--- config.mk ---
export PLATFORM = asap7
export DESIGN_NAME = vend_credit_ctrl
export DESIGN_NICKNAME = d
export VERILOG_FILES = /design/src/rtl/vend_pkg.sv /design/src/rtl/vend_tick_gen.sv /design/src/rtl/vend_credit_ctrl.sv
export SDC_FILE = /design/constraint.sdc
export NUM_CORES = 1
export LEC_CHECK = 0
export BUFFER_PORTS_ARGS = -buffer_cell BUFx4_ASAP7_75t_R
export CELL_PAD_IN_SITES_DETAIL_PLACEMENT = 1
export CELL_PAD_IN_SITES_GLOBAL_PLACEMENT = 1
export CORE_MARGIN = 1
export CORE_UTILIZATION = 49
export CORNER = BC
export CTS_BUF_LIST = BUFx2_ASAP7_75t_R BUFx4_ASAP7_75t_R BUFx8_ASAP7_75t_R
export CTS_CLUSTER_DIAMETER = 50
export DETAILED_ROUTE_END_ITERATION = 7
export PLACE_DENSITY_LB_ADDON = 0.1
export SYNTH_ARGS = -nofsm -noshare
export SYNTH_HDL_FRONTEND = slang
export SYNTH_SLANG_ARGS = --single-unit
--- constraint.sdc ---
# times in ps, capacitances in fF
create_clock -name clk -period 335 [get_ports clk]
set_clock_uncertainty 5 [all_clocks]
set_input_delay 50.25 -clock clk [delete_from_list [all_inputs] [get_ports clk]]
set_output_delay 50.25 -clock clk [all_outputs]
set_load 10 [all_outputs]
--- src/rtl/vend_pkg.sv ---
// rtl/vend_pkg.sv - shared vending types, default price/coin constants and helpers
package vend_pkg;

  typedef enum logic [1:0] {
    ST_IDLE  = 2'd0,
    ST_ACCUM = 2'd1,
    ST_READY = 2'd2
  } vend_state_e;

  localparam int DEF_PRICE         = 20;
  localparam int DEF_COIN_A        = 1;
  localparam int DEF_COIN_B        = 5;
  localparam int DEF_COIN_C        = 10;
  localparam int DEF_CREDIT_W      = 5;
  localparam int DEF_TICK_DIV      = 50_000_000;
  localparam int DEF_TIMEOUT_TICKS = 30;

  function automatic int max3(input int a, input int b, input int c);
    int m;
    m = (a > b) ? a : b;
    return (m > c) ? m : c;
  endfunction

endpackage

--- src/rtl/vend_tick_gen.sv ---
// rtl/vend_tick_gen.sv - divides clk into a one-cycle tick every TICK_DIV cycles
module vend_tick_gen import vend_pkg::*; #(
  parameter int TICK_DIV = DEF_TICK_DIV
) (
  input  logic clk,
  input  logic reset,
  input  logic clear,
  output logic tick
);

  localparam int CNT_W = (TICK_DIV > 1) ? $clog2(TICK_DIV) : 1;
  localparam logic [CNT_W-1:0] LAST = CNT_W'(TICK_DIV - 1);

  logic [CNT_W-1:0] cnt_q, cnt_d;

  always_comb begin
    cnt_d = cnt_q + 1'b1;
    if (clear || cnt_q == LAST) begin
      cnt_d = '0;
    end
  end

  always_ff @(posedge clk) begin
    if (reset) begin
      cnt_q <= '0;
    end else begin
      cnt_q <= cnt_d;
    end
  end

  assign tick = (cnt_q == LAST);

endmodule

--- src/rtl/vend_credit_ctrl.sv ---
// rtl/vend_credit_ctrl.sv - coin credit accumulator with vend, cancel refund and idle auto-refund
module vend_credit_ctrl import vend_pkg::*; #(
  parameter int PRICE         = DEF_PRICE,
  parameter int COIN_A        = DEF_COIN_A,
  parameter int COIN_B        = DEF_COIN_B,
  parameter int COIN_C        = DEF_COIN_C,
  parameter int CREDIT_W      = DEF_CREDIT_W,
  parameter int TICK_DIV      = DEF_TICK_DIV,
  parameter int TIMEOUT_TICKS = DEF_TIMEOUT_TICKS
) (
  input  logic                clk,
  input  logic                reset,
  input  logic                coin_a,
  input  logic                coin_b,
  input  logic                coin_c,
  input  logic                stop,
  input  logic                cancel,
  output logic [CREDIT_W-1:0] credit,
  output logic                ready,
  output logic                dispense,
  output logic                change_valid,
  output logic [CREDIT_W-1:0] change,
  output logic                coin_reject
);

  if (PRICE < 1 || TIMEOUT_TICKS < 1 ||
      (PRICE - 1 + max3(COIN_A, COIN_B, COIN_C)) >= (2 ** CREDIT_W)) begin : g_param_check
    $error("vend_credit_ctrl: PRICE/COIN/CREDIT_W/TIMEOUT_TICKS parameters inconsistent");
  end

  localparam int IDLE_W = $clog2(TIMEOUT_TICKS + 1);
  localparam logic [CREDIT_W-1:0] PRICE_C = CREDIT_W'(PRICE);
  localparam logic [IDLE_W-1:0] IDLE_LAST = IDLE_W'(TIMEOUT_TICKS - 1);

  function automatic vend_state_e state_of(input logic [CREDIT_W-1:0] c);
    if (c == '0)         return ST_IDLE;
    else if (c < PRICE_C) return ST_ACCUM;
    else                  return ST_READY;
  endfunction

  vend_state_e         state_q;
  logic [CREDIT_W-1:0] credit_q, credit_d;
  logic [CREDIT_W-1:0] change_q, change_d;
  logic [IDLE_W-1:0]   idle_q, idle_d;
  logic                dispense_q, dispense_d;
  logic                change_valid_q, change_valid_d;
  logic                coin_reject_q, coin_reject_d;
  logic                any_coin, activity, tick;
  logic [CREDIT_W-1:0] coin_value;

  assign any_coin = coin_a | coin_b | coin_c;
  assign activity = any_coin | stop | cancel;

  // Divider restarts on activity so the timeout spans whole ticks from the last input.
  vend_tick_gen #(.TICK_DIV(TICK_DIV)) u_tick_gen (
    .clk   (clk),
    .reset (reset),
    .clear (activity || credit_q == '0),
    .tick  (tick)
  );

  always_comb begin
    if (coin_a)      coin_value = CREDIT_W'(COIN_A);
    else if (coin_b) coin_value = CREDIT_W'(COIN_B);
    else             coin_value = CREDIT_W'(COIN_C);
  end

  always_comb begin
    credit_d       = credit_q;
    change_d       = '0;
    change_valid_d = 1'b0;
    dispense_d     = 1'b0;
    coin_reject_d  = 1'b0;
    idle_d         = idle_q;

    if (activity || credit_q == '0) begin
      idle_d = '0;
    end else if (tick) begin
      idle_d = idle_q + 1'b1;
    end

    if (cancel && credit_q != '0) begin
      change_valid_d = 1'b1;
      change_d       = credit_q;
      credit_d       = '0;
      coin_reject_d  = any_coin;
    end else if (stop && state_q == ST_READY) begin
      dispense_d    = 1'b1;
      credit_d      = credit_q - PRICE_C;
      coin_reject_d = any_coin;
    end else if (any_coin) begin
      if (state_q == ST_READY) begin
        coin_reject_d = 1'b1;
      end else begin
        credit_d      = credit_q + coin_value;
        coin_reject_d = (coin_a & (coin_b | coin_c)) | (coin_b & coin_c);
      end
    end else if (tick && credit_q != '0 && idle_q == IDLE_LAST) begin
      change_valid_d = 1'b1;
      change_d       = credit_q;
      credit_d       = '0;
      idle_d         = '0;
    end
  end

  always_ff @(posedge clk) begin
    if (reset) begin
      state_q        <= ST_IDLE;
      credit_q       <= '0;
      change_q       <= '0;
      idle_q         <= '0;
      dispense_q     <= 1'b0;
      change_valid_q <= 1'b0;
      coin_reject_q  <= 1'b0;
    end else begin
      state_q        <= state_of(credit_d);
      credit_q       <= credit_d;
      change_q       <= change_d;
      idle_q         <= idle_d;
      dispense_q     <= dispense_d;
      change_valid_q <= change_valid_d;
      coin_reject_q  <= coin_reject_d;
    end
  end

  assign credit       = credit_q;
  assign ready        = (state_q == ST_READY);
  assign dispense     = dispense_q;
  assign change_valid = change_valid_q;
  assign change       = change_q;
  assign coin_reject  = coin_reject_q;

endmodule

After elaboration in Yosys (flattened, before gate mapping). Cells that the tools add are included.

Bits in registers: 46. Bits of input ports: 7. Output and inout bits: 14. Logic and storage cells: 63.

$add $sub $neg: 4. Order comparisons: 1. Eq/ne operators: 3. Mux-type cells: 27. Bitwise logic cells: 8. Reductions and logical operators: 12.

Operators by type and width (count): two-way mux 5 bit (15); adder 26 x 1 -> 26 bit (second input constant) (1); equality test 26 bit (second input constant) (1); zero test 5 bit (2); two-way mux 1 bit (9); two-way mux 4 bit (2); bitwise OR 1 bit (6); OR reduction 2 bit (3); adder 5 x 1 -> 5 bit (second input constant) (1); adder 5 bit (1); equality test 5 bit (second input constant) (1); < comparator 5 bit (second input constant) (1); nonzero test 5 bit (1); subtractor 5 bit (second input constant) (1); logical AND 1 bit (4); AND 1 bit (2); equality test 2 bit (second input constant) (1); logical OR 1 bit (2); two-way mux 2 bit (1).

Logic depth before layout (Yosys ltp). Gate-level depths: netlist of the first run.

Depth in word-level cells: 10. Gate-level depth with buffers: 11. Depth with buffers taken out: 10.

Hierarchy. Synthesis of the first run repeated with hierarchy kept, for this count alone.

Cell total of the unflattened synthesis: 259. Area, all modules: 33.257 um^2.

By module, submodules not included: vend_credit_ctrl (instances 1, cells each 139, area an instance 16.665 um^2, sequential area each 5.832 um^2); vend_tick_gen (instances 1, cells each 120, area an instance 16.592 um^2, sequential area each 7.582 um^2).

Worst setup path before layout of the first run. OpenSTA, ideal clock, no wires.

Path type: reg-to-reg. Start point: reg u_tick_gen.cnt_q[0]. End point: reg u_tick_gen.cnt_q[25]. Library setup time: 14.9 ps. Data arrival time: 256.0 ps. Data required time: 315.1 ps. Path slack: 59.0 ps. Stages on the path, launching flop included: 10. Path buffers: 2. Clock period less this slack: 276.0 ps. Cells stage by stage: DFFHQNx1 > OR5x1 > BUFx3 > OR3x1 > BUFx6f > OR4x2 > OR4x2 > OR3x1 > XNOR2x1 > AND2x4.

Cells in the longest elaborated chain, start to end: 3.

Ends and longest elaborated chain: start, declared (line vend_tick_gen.sv:14) `logic [CNT_W-1:0] cnt_q, cnt_d;`; start signal, assigned (line vend_tick_gen.sv:27) `cnt_q <= cnt_d;`; branches (longest 3 deep; another with adder 26 x 1 -> 26 bit).

Several ways; the timed one is not identified. A chain may end at the register's enable or synchronous reset.

Worst setup path in the final report of the first run. Same ends and word-level chain as after synthesis.

==> metrics.log, run 1 <==
INFO  metric fp.dieArea = slightly above 100 um2
INFO  metric ir_worst_vdd = around 0.0029 V
INFO  metric io_pins = 21
INFO  metric drt-pass1-iter-count = 2
INFO  metric die_y_extent = approximately 10 um
INFO  metric place_worst_setup_slack = 44.4 ps
INFO  metric relative_area_change_from_synthesis_to_final_layout = 11.7%
INFO  metric power.density_cell_area = around 12,000 mW/mm2
INFO  metric clock_slew_seen_by_the_registers_of_the_worst_setup_and_hold_paths = 29 ps
INFO  metric syn-cell-area = roughly 32 um2
INFO  metric finalMaxSlewViolations = 0
INFO  metric synth.ff_latch_count = 46
INFO  metric worst-path-max-fanout = 8
INFO  metric finalSetupTns = 0 ps
INFO  metric netlist_top_cells_count = DFFHQNx1 (46), AND3x1 (33), INVx1 (30)
INFO  metric clock_tree.htree_level_count = 2
INFO  metric ctsHoldBuffers = 0
INFO  metric rsz0062_at_grt = no
INFO  metric slew_headroom = about four fifths
INFO  metric postCtsSetupBuffers = 0
INFO  metric cts_tree = built
INFO  metric place_hpwl = ~400 um
INFO  metric numClockSinks = 46
INFO  metric outcome = complete, no violations
INFO  metric first_global_vias = around 2,000
INFO  metric timing.critical_path.from_type = register
INFO  metric rows = 29
INFO  metric grt_first_pass_wirelength = 874 um
INFO  metric drt_first_iter_violations = 38
INFO  metric worstPathCellList = OR5x1 > OR3x1 > OR4x2 > OR4x2 > OR3x1 > XNOR2x1 > AND2x4
INFO  metric dpl-instance-area = approximately 35 um2
INFO  metric post-route-min-period = between 200 and 300 ps
INFO  metric routedWlPerCell = 1.66 um
INFO  metric fmax = 3.45 GHz
INFO  metric min_path_type = primary input to register
INFO  metric synth.net_count = ~250
INFO  metric timing.critical_path.to_type = register
INFO  metric proportion_of_layout_cells_with_a_drive_suffix_above_1 = 27.8%
INFO  metric grt_max_degree = 20
INFO  metric gp_congestion = 0.591
INFO  metric gr-total-overflow = 0
INFO  metric wirelength_m2 = ~240 um
INFO  metric critPathKind = register to register
INFO  metric slew_worst_pin = approximately 60 ps
INFO  metric number_of_nets_in_the_final_layout = 272
INFO  metric cts_root_buf = BUFx2
INFO  metric hold_violations = 0
INFO  metric antenna_cells_inserted = 0
INFO  metric max-cap-violations = 0
INFO  metric period_share = a little under 90%
INFO  metric final_report_setup_violation_count = 0
INFO  metric placedCellCount = between 300 and 400
INFO  metric tritoncts.num_buffers = 5
INFO  metric timing.hold.worst.start = reset
INFO  metric mapped_cells = approximately 240
INFO  metric global_route.usage.total = under 10%
INFO  metric layout.cells.non_filler = between 300 and 400
INFO  metric finish.instance_area = around 36 um2
INFO  metric cp_peak_stage_delay = 53 ps
INFO  metric fp.dieW = a little over 10 um
INFO  metric p_total = 451 uW
INFO  metric detail_route.drc_violations = 0
INFO  metric detailroute.wirelength.m4 = 42 um
INFO  metric insertion_delay_of_the_later_clocked_pin_in_the_worst_skew_pair = between 40 and 50 ps
INFO  metric setup_slack = 45.2 ps
INFO  metric postRouteWirelength = 533 um
INFO  metric critical_path.reg2reg.startpoint = u_tick_gen.cnt_q[0]$_SDFF_PP0_
INFO  metric cp_data_required_time = around 360 ps
INFO  metric final_antenna_net_count = 0
INFO  metric most_common_cell_in_the_netlist = DFFHQNx1
INFO  metric detail_route.vias_per_cell = about 6.6
INFO  metric initial_utilization = just over 50%
INFO  metric worstSetupStartpoint = u_tick_gen.cnt_q[0]$_SDFF_PP0_
INFO  metric power.static_leakage = 22.2 nW
INFO  metric critPathArrivalTime = around 320 ps
INFO  metric synth_top_cell_by_area = DFFHQNx1
INFO  metric total_via_count_in_the_routed_design = ~2,100
INFO  metric crit_path_top_delay_cell = DFFHQNx1
INFO  metric synth_largest_type_area_fraction = 41.6%
INFO  metric postSynth.asyncResetShare = 0%
INFO  metric synth.lib_cells_used.distinct = 36
INFO  metric quantity_of_i_o_buffers_inserted_on_ports = 20
INFO  metric leading_post_synthesis_cells_by_cell_area = DFFHQNx1 (42%), AND3x1 (8.9%), NAND2x1 (4.9%)
INFO  metric m3WireLength = around 240 um
INFO  metric synth-warning-count = 1
INFO  metric core_area = between 60 and 70 um2
INFO  metric cts_resized = 0
INFO  metric post_synth.cell_area_avg = 0.133 um2
INFO  metric max-clock-path-buffers = 2
INFO  metric yosys_most_used_dff = DFFHQNx1
INFO  metric synth.yosys.seq_area_share = 41.6%
==> layer usage <==
| layer | GRT usage [%] | share of wire [%] | up-vias |
|---|---|---|---|
| M1 | - | - | 854 |
| M2 | 15.9 | 44 | 1149 |
| M3 | 12.8 | 45 | 89 |
| M4 | 2.43 | 7.9 | 14 |
| M5 | 1.99 | 2.4 | 0 |
| M6 | 0 | 0 | 0 |
| M7 | 0 | 0 | - |
==> stage by stage <==
stage / utilization, % / hold slack [ps]
finish: 57.3 / 17.8
global route: 57.3 / 15.4
CTS: 57.3 / 16.9
detailed placement: 56.3 / 40.1
global placement: 56.3 / 39.8
floorplan: - / 38.2
==> state kept, by name, summed over array words and instances, names as in the netlist <==
register          cells
idle_q                5
u_tick_gen.cnt_q     26
state_q               2
change                5
dispense              1
change_valid          1
coin_reject           1
credit                5
==> cells by family (layout without fill, tap and decap cells) <==
group / after synthesis / in the layout / synth area share (%)
xor gates and xnor gates: 11 / 11 / 5.51
and+or+nand+nor: 113 / 113 / 33.5
buffers and inverters: 40 / 60 / 6.59
DFF: 46 / 46 / 41.6
adders and majority gates: 3 / 3 / 1.67
AOI/OAI and AO/OA: 30 / 30 / 11.2
==> cell type report <==
type | instances | area [um2]
Timing Repair Buffer | 23 | 2.30
Fill cell | 457 | 26.9
Clock inverter | 1 | 0.0729
Multi-Input combinational cell | 157 | 16.7
Clock buffer | 6 | 0.539
Inverter | 30 | 1.31
Sequential cell | 46 | 13.4
Tap cell | 58 | 1.69
==> power breakdown <==
part           leakage [nW]  switching, mW  internal (mW)
sequential             7.56        0.00731          0.220
clock                 0.419         0.0644         0.0355
combinational          14.2         0.0758         0.0473
==> path summary, 6_finish.rpt <==
| kind | slack, ps | endpoint | cells past startpoint |
|---|---|---|---|
| worst max-delay path | 45 | u_tick_gen.cnt_q[25]$_SDFF_PP0_ | 7 |
| worst min-delay path | 18 | credit[3]$_SDFF_PP0_ | 2 |
| worst max register to register | 45 | u_tick_gen.cnt_q[25]$_SDFF_PP0_ | 7 |
| worst min register to register | 41 | u_tick_gen.cnt_q[6]$_SDFF_PP0_ | 2 |
==> cells in the final DEF (no fill, tap or decap), types with 8 or more instances in the layout <==
cell type / instances
OAI21x1: 8
OR3x1: 13
AND4x1: 8
AND2x2: 10
AND3x1: 33
NOR2x1: 8
BUFx4: 20
DFFHQNx1: 46
INVx1: 30
NAND2x1: 18
==> worst max-delay path: cells and delay by family, from the launching register on <==
kind	cells	cell delay, ps
AND/OR/NAND/NOR	6	211
flip-flops	1	53
XOR/XNOR	1	11
(Power assumes the default switching activity.)
==> run 2, diff against run 1 <==
--- a/config.mk
+++ b/config.mk
@@ -17,4 +17,6 @@
 export PLACE_DENSITY_LB_ADDON = 0.1
 export SYNTH_ARGS = -nofsm -noshare
 export SYNTH_HDL_FRONTEND = slang
+export SYNTH_HIERARCHICAL = 1
+export SYNTH_MINIMUM_KEEP_SIZE = 0
 export SYNTH_SLANG_ARGS = --single-unit
==> run 2 against run 1 <==
  * Sequential power is essentially flat
  * Critical path type unchanged
  * Final cell count grew 5.9%
  * Largest cell class unchanged
  * Synthesized cell count grew 6.6%
  * Die area grew 2.4%
==> metrics.log, run 2 <==
INFO  metric grt_max_degree = 27
INFO  metric timing.critical_path.to_type = register
INFO  metric mapped_cells = 259
INFO  metric fp.dieArea = between 100 and 150 um2
INFO  metric tritoncts.num_buffers = 5
INFO  metric insertion_delay_of_the_later_clocked_pin_in_the_worst_skew_pair = roughly 40 ps
INFO  metric detailroute.wirelength.m4 = between 30 and 40 um
INFO  metric synth.yosys.seq_area_share = roughly two fifths
INFO  metric wirelength_m2 = 230 um
INFO  metric synth_top_cell_by_area = DFFHQNx1
INFO  metric power.density_cell_area = 11,800 mW/mm2
INFO  metric worst-path-max-fanout = 7
INFO  metric finalMaxSlewViolations = 0
INFO  metric gr-total-overflow = 0
INFO  metric final_core_util = 55.5%
INFO  metric final_antenna_net_count = 0
INFO  metric finalSetupTns = 0 ps
INFO  metric critPathArrivalTime = between 300 and 400 ps
INFO  metric drt-pass1-iter-count = 4
INFO  metric largest_register_ff_count = 26
INFO  metric proportion_of_layout_cells_with_a_drive_suffix_above_1 = roughly 30%
INFO  metric postRouteWirelength = between 500 and 600 um
INFO  metric slew_headroom = between 70% and 80%
INFO  metric post-route-min-period = approximately 310 ps
INFO  metric power.static_leakage = ~23 nW
INFO  metric regMostFlops = u_tick_gen/cnt_q
INFO  metric leading_post_synthesis_cells_by_cell_area = DFFHQNx1 (40%), AND3x1 (7.6%), OR3x1 (6.0%)
INFO  metric max-cap-violations = 0
INFO  metric synth-warning-count = 33
INFO  metric cp_num_buf_inv = 0
INFO  metric core_area = 66.5 um2
INFO  metric drt_first_iter_violations = 52
INFO  metric cp_data_required_time = approximately 370 ps
INFO  metric first_global_vias = about 2,100
INFO  metric relative_area_change_from_synthesis_to_final_layout = 11.0%
INFO  metric number_of_nets_in_the_final_layout = 287
INFO  metric most_common_cell_in_the_netlist = DFFHQNx1
INFO  metric io_pins = 21
INFO  metric post_synth.cell_area_avg = about 0.13 um2
INFO  metric hold_violations = 0
INFO  metric cts_root_buf = BUFx2
INFO  metric synth.lib_cells_used.distinct = 33
INFO  metric final_report_setup_violation_count = 0
INFO  metric maxUsedRoutingLayer = M5
INFO  metric max-clock-path-buffers = 2
INFO  metric syn-cell-area = 33.3 um2
INFO  metric numClockSinks = 46
INFO  metric m3WireLength = approximately 270 um
INFO  metric synth.ff_latch_count = between 40 and 50
INFO  metric fmax = 3.22 GHz
INFO  metric global_route.usage.total = 6.86%
INFO  metric total_via_count_in_the_routed_design = between 2,000 and 2,500
INFO  metric initial_utilization = between 50 and 60%
INFO  metric cp_peak_stage_delay = roughly 53 ps
INFO  metric period_share = between 90% and 100%
INFO  metric critPathKind = register to register
INFO  metric ir_worst_vdd = approximately 0.0027 V
INFO  metric worstPathCellList = OR4x1 > OR4x1 > NOR2x1 > AND2x2 > AND5x1 > AO31x2 > AO32x1 > OAI21x1 > OR4x1 > AND3x2
INFO  metric fill_cells = ~480
INFO  metric antenna_cells_inserted = 0
INFO  metric min_path_type = primary input to register
INFO  metric cts_resized = 0
INFO  metric die_y_extent = approximately 10 um
INFO  metric fp.dieW = approximately 10 um
INFO  metric yosys_most_used_dff = DFFHQNx1
INFO  metric clock_tree.htree_level_count = 2
INFO  metric mostFrequentLayoutCell = DFFHQNx1
INFO  metric crit_path_top_delay_cell = DFFHQNx1
INFO  metric cts_tree = built
INFO  metric quantity_of_i_o_buffers_inserted_on_ports = 20
INFO  metric p_total = around 430 uW
INFO  metric timing.critical_path.from_type = register
INFO  metric rsz0062_at_grt = no
INFO  metric cpMostUsedCell = OR4x1
INFO  metric layout_common_cells = DFFHQNx1 (46), INVx1 (30), AND3x1 (29)
INFO  metric netlist_top_cells_count = DFFHQNx1 (46), INVx1 (30), AND3x1 (29)
INFO  metric rows = 30
INFO  metric ctsHoldBuffers = 0
INFO  metric synth.net_count = 267
INFO  metric critical_path.top_delay_family = simple AND/OR/NAND/NOR gates
INFO  metric place_hpwl = between 400 and 500 um
INFO  metric postCtsSetupBuffers = 0
INFO  metric clock_slew_seen_by_the_registers_of_the_worst_setup_and_hold_paths = 29 ps
INFO  metric grt_first_pass_wirelength = around 920 um
INFO  metric outcome = complete, no violations
INFO  metric detail_route.vias_per_cell = around 6.4
INFO  metric routedWlPerCell = roughly 1.6 um
INFO  metric gp_congestion = 0.561
INFO  metric detail_route.drc_violations = 0
INFO  metric postSynth.asyncResetShare = 0%
INFO  metric slew_worst_pin = between 70 and 80 ps
INFO  metric synth_largest_type_area_fraction = between 40% and 50%
[run 2: cell count changes in the layout (fill, tap and decap cells not counted), sizes merged, moves of 4 or more]
cell / delta
AND2: +7
AND4: -4
AO21: +6
NOR3: -4
OR3: +8
OR4: +8
[run 2: where the power goes]
group | switching, mW | total, mW | internal [mW]
registers | 0.0127 | 0.231 | 0.219
logic | 0.0600 | 0.108 | 0.0480
clock network | 0.0656 | 0.0952 | 0.0296
total | 0.138 | 0.435 | 0.296
[run 2: area by class of cell]
type                            instances  area, um2  share of cell area, %
Multi-Input combinational cell        173       17.6                   47.6
Timing Repair Buffer                   22       2.22                   6.00
Clock inverter                          1     0.0729                  0.197
Sequential cell                        46       13.4                   36.3
Tap cell                               60       1.75                   4.74
Inverter                               31       1.37                   3.71
Clock buffer                            7      0.510                   1.38
[run 2: final timing paths]
path                                                     start                              to  slack, ps  cells past startpoint
worst max register to register  u_tick_gen/cnt_q[0]$_SDFF_PP0_           state_q[0]$_SDFF_PP0_         24                     10
worst max-delay path            u_tick_gen/cnt_q[0]$_SDFF_PP0_           state_q[0]$_SDFF_PP0_         24                     10
worst min register to register  u_tick_gen/cnt_q[3]$_SDFF_PP0_  u_tick_gen/cnt_q[3]$_SDFF_PP0_         42                      2
worst min-delay path                                     reset            credit[2]$_SDFF_PP0_         19                      2
[run 2: cells by family after synthesis]
kind of cell | count (synthesis) | synth area share (%)
compound gates | 35 | 12.4
simple gates | 124 | 33.7
buf+inv | 40 | 6.80
xor+xnor | 12 | 5.79
flops | 46 | 40.3
fa+ha+maj | 2 | 1.01
[run 2: layer usage]
layer | vias up | GRT usage (%)
M6 | 0 | 0
M3 | 72 | 14.2
M5 | 0 | 1.75
M4 | 12 | 2.00
M7 | - | 0
M2 | 1182 | 15.3
M1 | 917 | -
[run 2: through the flow]
| stage | instances | setup slack, ps | cell area (um2) | hold slack [ps] |
|---|---|---|---|---|
| 2_1_floorplan | 259 | 24.1 | 33.3 | 38.6 |
| 3_3_place_gp | 332 | 30.5 | 36.3 | 40.5 |
| 3_5_place_dp | 332 | 27.2 | 36.3 | 40.9 |
| 4_1_cts | 340 | 24.9 | 36.9 | 18.0 |
| 5_1_grt | 340 | 15.3 | 36.9 | 17.7 |
| 6_report | 340 | 24.4 | 36.9 | 19.2 |
[run 2: worst register-to-register path: cells and delay by family, from the launching register on]
family	cells	stage delay (ps)
AO/OA/AOI/OAI	3	72
flip-flops	1	53
AND/OR/NAND/NOR	7	181
==> run 3, diff against run 2 <==
--- a/config.mk
+++ b/config.mk
@@ -5,11 +5,12 @@
 export SDC_FILE = /design/constraint.sdc
 export NUM_CORES = 1
 export LEC_CHECK = 0
+export ABC_AREA = 1
 export BUFFER_PORTS_ARGS = -buffer_cell BUFx4_ASAP7_75t_R
 export CELL_PAD_IN_SITES_DETAIL_PLACEMENT = 1
 export CELL_PAD_IN_SITES_GLOBAL_PLACEMENT = 1
 export CORE_MARGIN = 1
-export CORE_UTILIZATION = 49
+export CORE_UTILIZATION = 50
 export CORNER = BC
 export CTS_BUF_LIST = BUFx2_ASAP7_75t_R BUFx4_ASAP7_75t_R BUFx8_ASAP7_75t_R
 export CTS_CLUSTER_DIAMETER = 50
==> run 3 against run 2 <==
  * Core utilization rose by 1.5 points
  * Wire length grew 25%
  * First-iteration DRC count decreased by 35%
  * Fmax is 1.3% higher
  * Flip-flop and latch count unchanged
  * Die area increased by 21%
  * Critical path type unchanged
  * Critical endpoint unchanged
  * Highest routed layer unchanged
==> metrics.log, run 3 <==
INFO  metric timing.critical_path.to_type = register
INFO  metric fmax = ~3.3 GHz
INFO  metric mostFrequentLayoutCell = NOR2x1
INFO  metric regMostFlops = u_tick_gen/cnt_q
INFO  metric detail_route.drc_violations = 0
INFO  metric gr-total-overflow = 0
INFO  metric first_global_vias = between 2,000 and 3,000
INFO  metric total_via_count_in_the_routed_design = 2,572
INFO  metric synth.net_count = about 350
INFO  metric finalSetupTns = 0 ps
INFO  metric slew_worst_pin = ~110 ps
INFO  metric numClockSinks = 46
INFO  metric max-cap-violations = 0
INFO  metric global_route.usage.total = approximately 7%
INFO  metric synth.ff_latch_count = 46
INFO  metric most_common_cell_in_the_netlist = NOR2x1
INFO  metric cp_data_required_time = 362 ps
INFO  metric outcome = complete, no violations
INFO  metric gp_congestion = around 0.53
INFO  metric slew_headroom = between 60% and 70%
INFO  metric critPathArrivalTime = around 330 ps
INFO  metric postRouteWirelength = around 680 um
INFO  metric quantity_of_i_o_buffers_inserted_on_ports = 20
INFO  metric finalMaxSlewViolations = 0
INFO  metric synth.yosys.seq_area_share = 31.4%
INFO  metric final_report_setup_violation_count = 0
INFO  metric postCtsSetupBuffers = 0
INFO  metric number_of_nets_in_the_final_layout = approximately 380
INFO  metric synth-warning-count = 33
INFO  metric insertion_delay_of_the_later_clocked_pin_in_the_worst_skew_pair = about 41 ps
INFO  metric postSynth.asyncResetShare = 0%
INFO  metric power.density_cell_area = roughly 9200 mW/mm2
INFO  metric period_share = 91.6%
INFO  metric grt_max_degree = 27
INFO  metric drt_first_iter_violations = 34
INFO  metric die_y_extent = ~11 um
INFO  metric yosys_most_used_dff = DFFHQNx1
INFO  metric layout_common_cells = NOR2x1 (69), DFFHQNx1 (46), INVx1 (45)
INFO  metric initial_utilization = around 52%
INFO  metric power.static_leakage = 27.0 nW
INFO  metric cts_resized = 0
INFO  metric timing.hold.ws = approximately 18 ps
INFO  metric clock_tree.htree_level_count = 2
INFO  metric final_antenna_net_count = 0
INFO  metric ctsHoldBuffers = 0
INFO  metric routedWlPerCell = roughly 1.6 um
INFO  metric grt_first_pass_wirelength = around 1200 um
INFO  metric ir_worst_vdd = around 0.0022 V
INFO  metric leading_post_synthesis_cells_by_cell_area = DFFHQNx1 (31%), NOR2x1 (14%), NAND2x1 (9.0%)
INFO  metric post-route-min-period = a little over 300 ps
INFO  metric place_hpwl = approximately 550 um
INFO  metric post_synth.cell_area_avg = 0.125 um2
INFO  metric rows = 33
INFO  metric max-clock-path-buffers = 2
INFO  metric io_pins = 21
INFO  metric syn-cell-area = about 43 um2
INFO  metric fp.dieArea = 126 um2
INFO  metric cts_root_buf = BUFx2
INFO  metric fp.dieW = 11.2 um
INFO  metric antenna_cells_inserted = 0
INFO  metric synth.lib_cells_used.distinct = 28
INFO  metric netlist_top_cells_count = NOR2x1 (69), DFFHQNx1 (46), INVx1 (45)
INFO  metric critPathKind = register to register
INFO  metric hold_violations = 0
INFO  metric synth_top_cell_by_area = DFFHQNx1
INFO  metric cts_tree = built
INFO  metric mapped_cells = between 300 and 400
INFO  metric synth_largest_type_area_fraction = between 30% and 40%
INFO  metric tritoncts.num_buffers = 5
INFO  metric relative_area_change_from_synthesis_to_final_layout = 9.11%
INFO  metric clock_slew_seen_by_the_registers_of_the_worst_setup_and_hold_paths = 32 ps
INFO  metric min_path_type = primary input to register
INFO  metric detail_route.vias_per_cell = 5.93
INFO  metric drt-pass1-iter-count = 3
INFO  metric largest_register_ff_count = 26
INFO  metric rsz0062_at_grt = no
INFO  metric timing.critical_path.from_type = register
INFO  metric worst-path-max-fanout = 7
INFO  metric proportion_of_layout_cells_with_a_drive_suffix_above_1 = between 20% and 30%
INFO  metric core_area = between 80 and 90 um2
run 3: kinds of logic after synthesis:
group                      Yosys count  synth area share [%]
and+or+nand+nor                    173                  40.2
buffers and inverters               53                  6.93
AOI/OAI and AO/OA                   50                  13.5
DFF                                 46                  31.4
xor gates and xnor gates            20                  7.51
adders and majority gates            1                 0.478
run 3: cell type report:
cell class	count	area [um2]
timing repair buffer	21	2.13
clock inverter	1	0.0729
multi-input combinational	244	26.3
inverter	49	2.22
fill	626	35.2
tap	66	1.92
sequential	46	13.4
clock buffer	7	0.510
run 3: metrics by stage:
step	util, %	setup slack [ps]	instance area (um2)	power [mW]	instances
4_1_cts	57.0	26.8	46.6	0.433	434
5_1_grt	57.0	11.6	46.6	0.443	434
2_1_floorplan	-	48.9	42.7	0.323	343
3_5_place_dp	56.3	29.2	46.0	0.340	426
3_3_place_gp	56.3	33.9	46.0	0.340	426
6_report	57.0	28.3	46.6	0.430	434
run 3: path summary, 6_finish.rpt:
check	start	to	slack [ps]	cells after the start
hold / removal	reset	credit[4]$_SDFF_PP0_	18	2
setup reg to reg	u_tick_gen/cnt_q[18]$_SDFF_PP0_	state_q[0]$_SDFF_PP0_	28	17
hold reg to reg	u_tick_gen/cnt_q[10]$_SDFF_PP0_	u_tick_gen/cnt_q[10]$_SDFF_PP0_	45	3
setup / recovery	u_tick_gen/cnt_q[18]$_SDFF_PP0_	state_q[0]$_SDFF_PP0_	28	17
run 3: worst max-delay path, stage by stage (launching register included):
cell	delay, ps
DFFHQNx1	52
INVx1	19
NOR2x1	11
NAND2x1	14
NOR2x1	13
NAND2x2	11
NOR2x1	8
INVx1	14
NOR2x1	19
NAND3x1	20
NOR2x2	17
NAND2x2	13
OAI21x1	21
NOR2x2	15
NOR2x2	15
NAND2x2	10
AOI21x1	10
NOR2x2	8
run 3: layer usage:
metal | wire length [um] | GRT usage (%) | vias to the layer above
M1 | - | - | 1099
M4 | 29 | 1.81 | 19
M3 | 358 | 15.6 | 63
M2 | 277 | 15.6 | 1391
M6 | 0 | 0 | 0
M7 | 0 | 0 | -
M5 | 14 | 1.64 | 0
run 3: power by group:
group | internal, mW | leakage [nW] | switching (mW) | total (mW)
Combinational | 0.0394 | 19.0 | 0.0693 | 0.109
Clock | 0.0297 | 0.353 | 0.0687 | 0.0984
Sequential | 0.215 | 7.56 | 0.00745 | 0.223
Total | 0.284 | 27.0 | 0.146 | 0.430
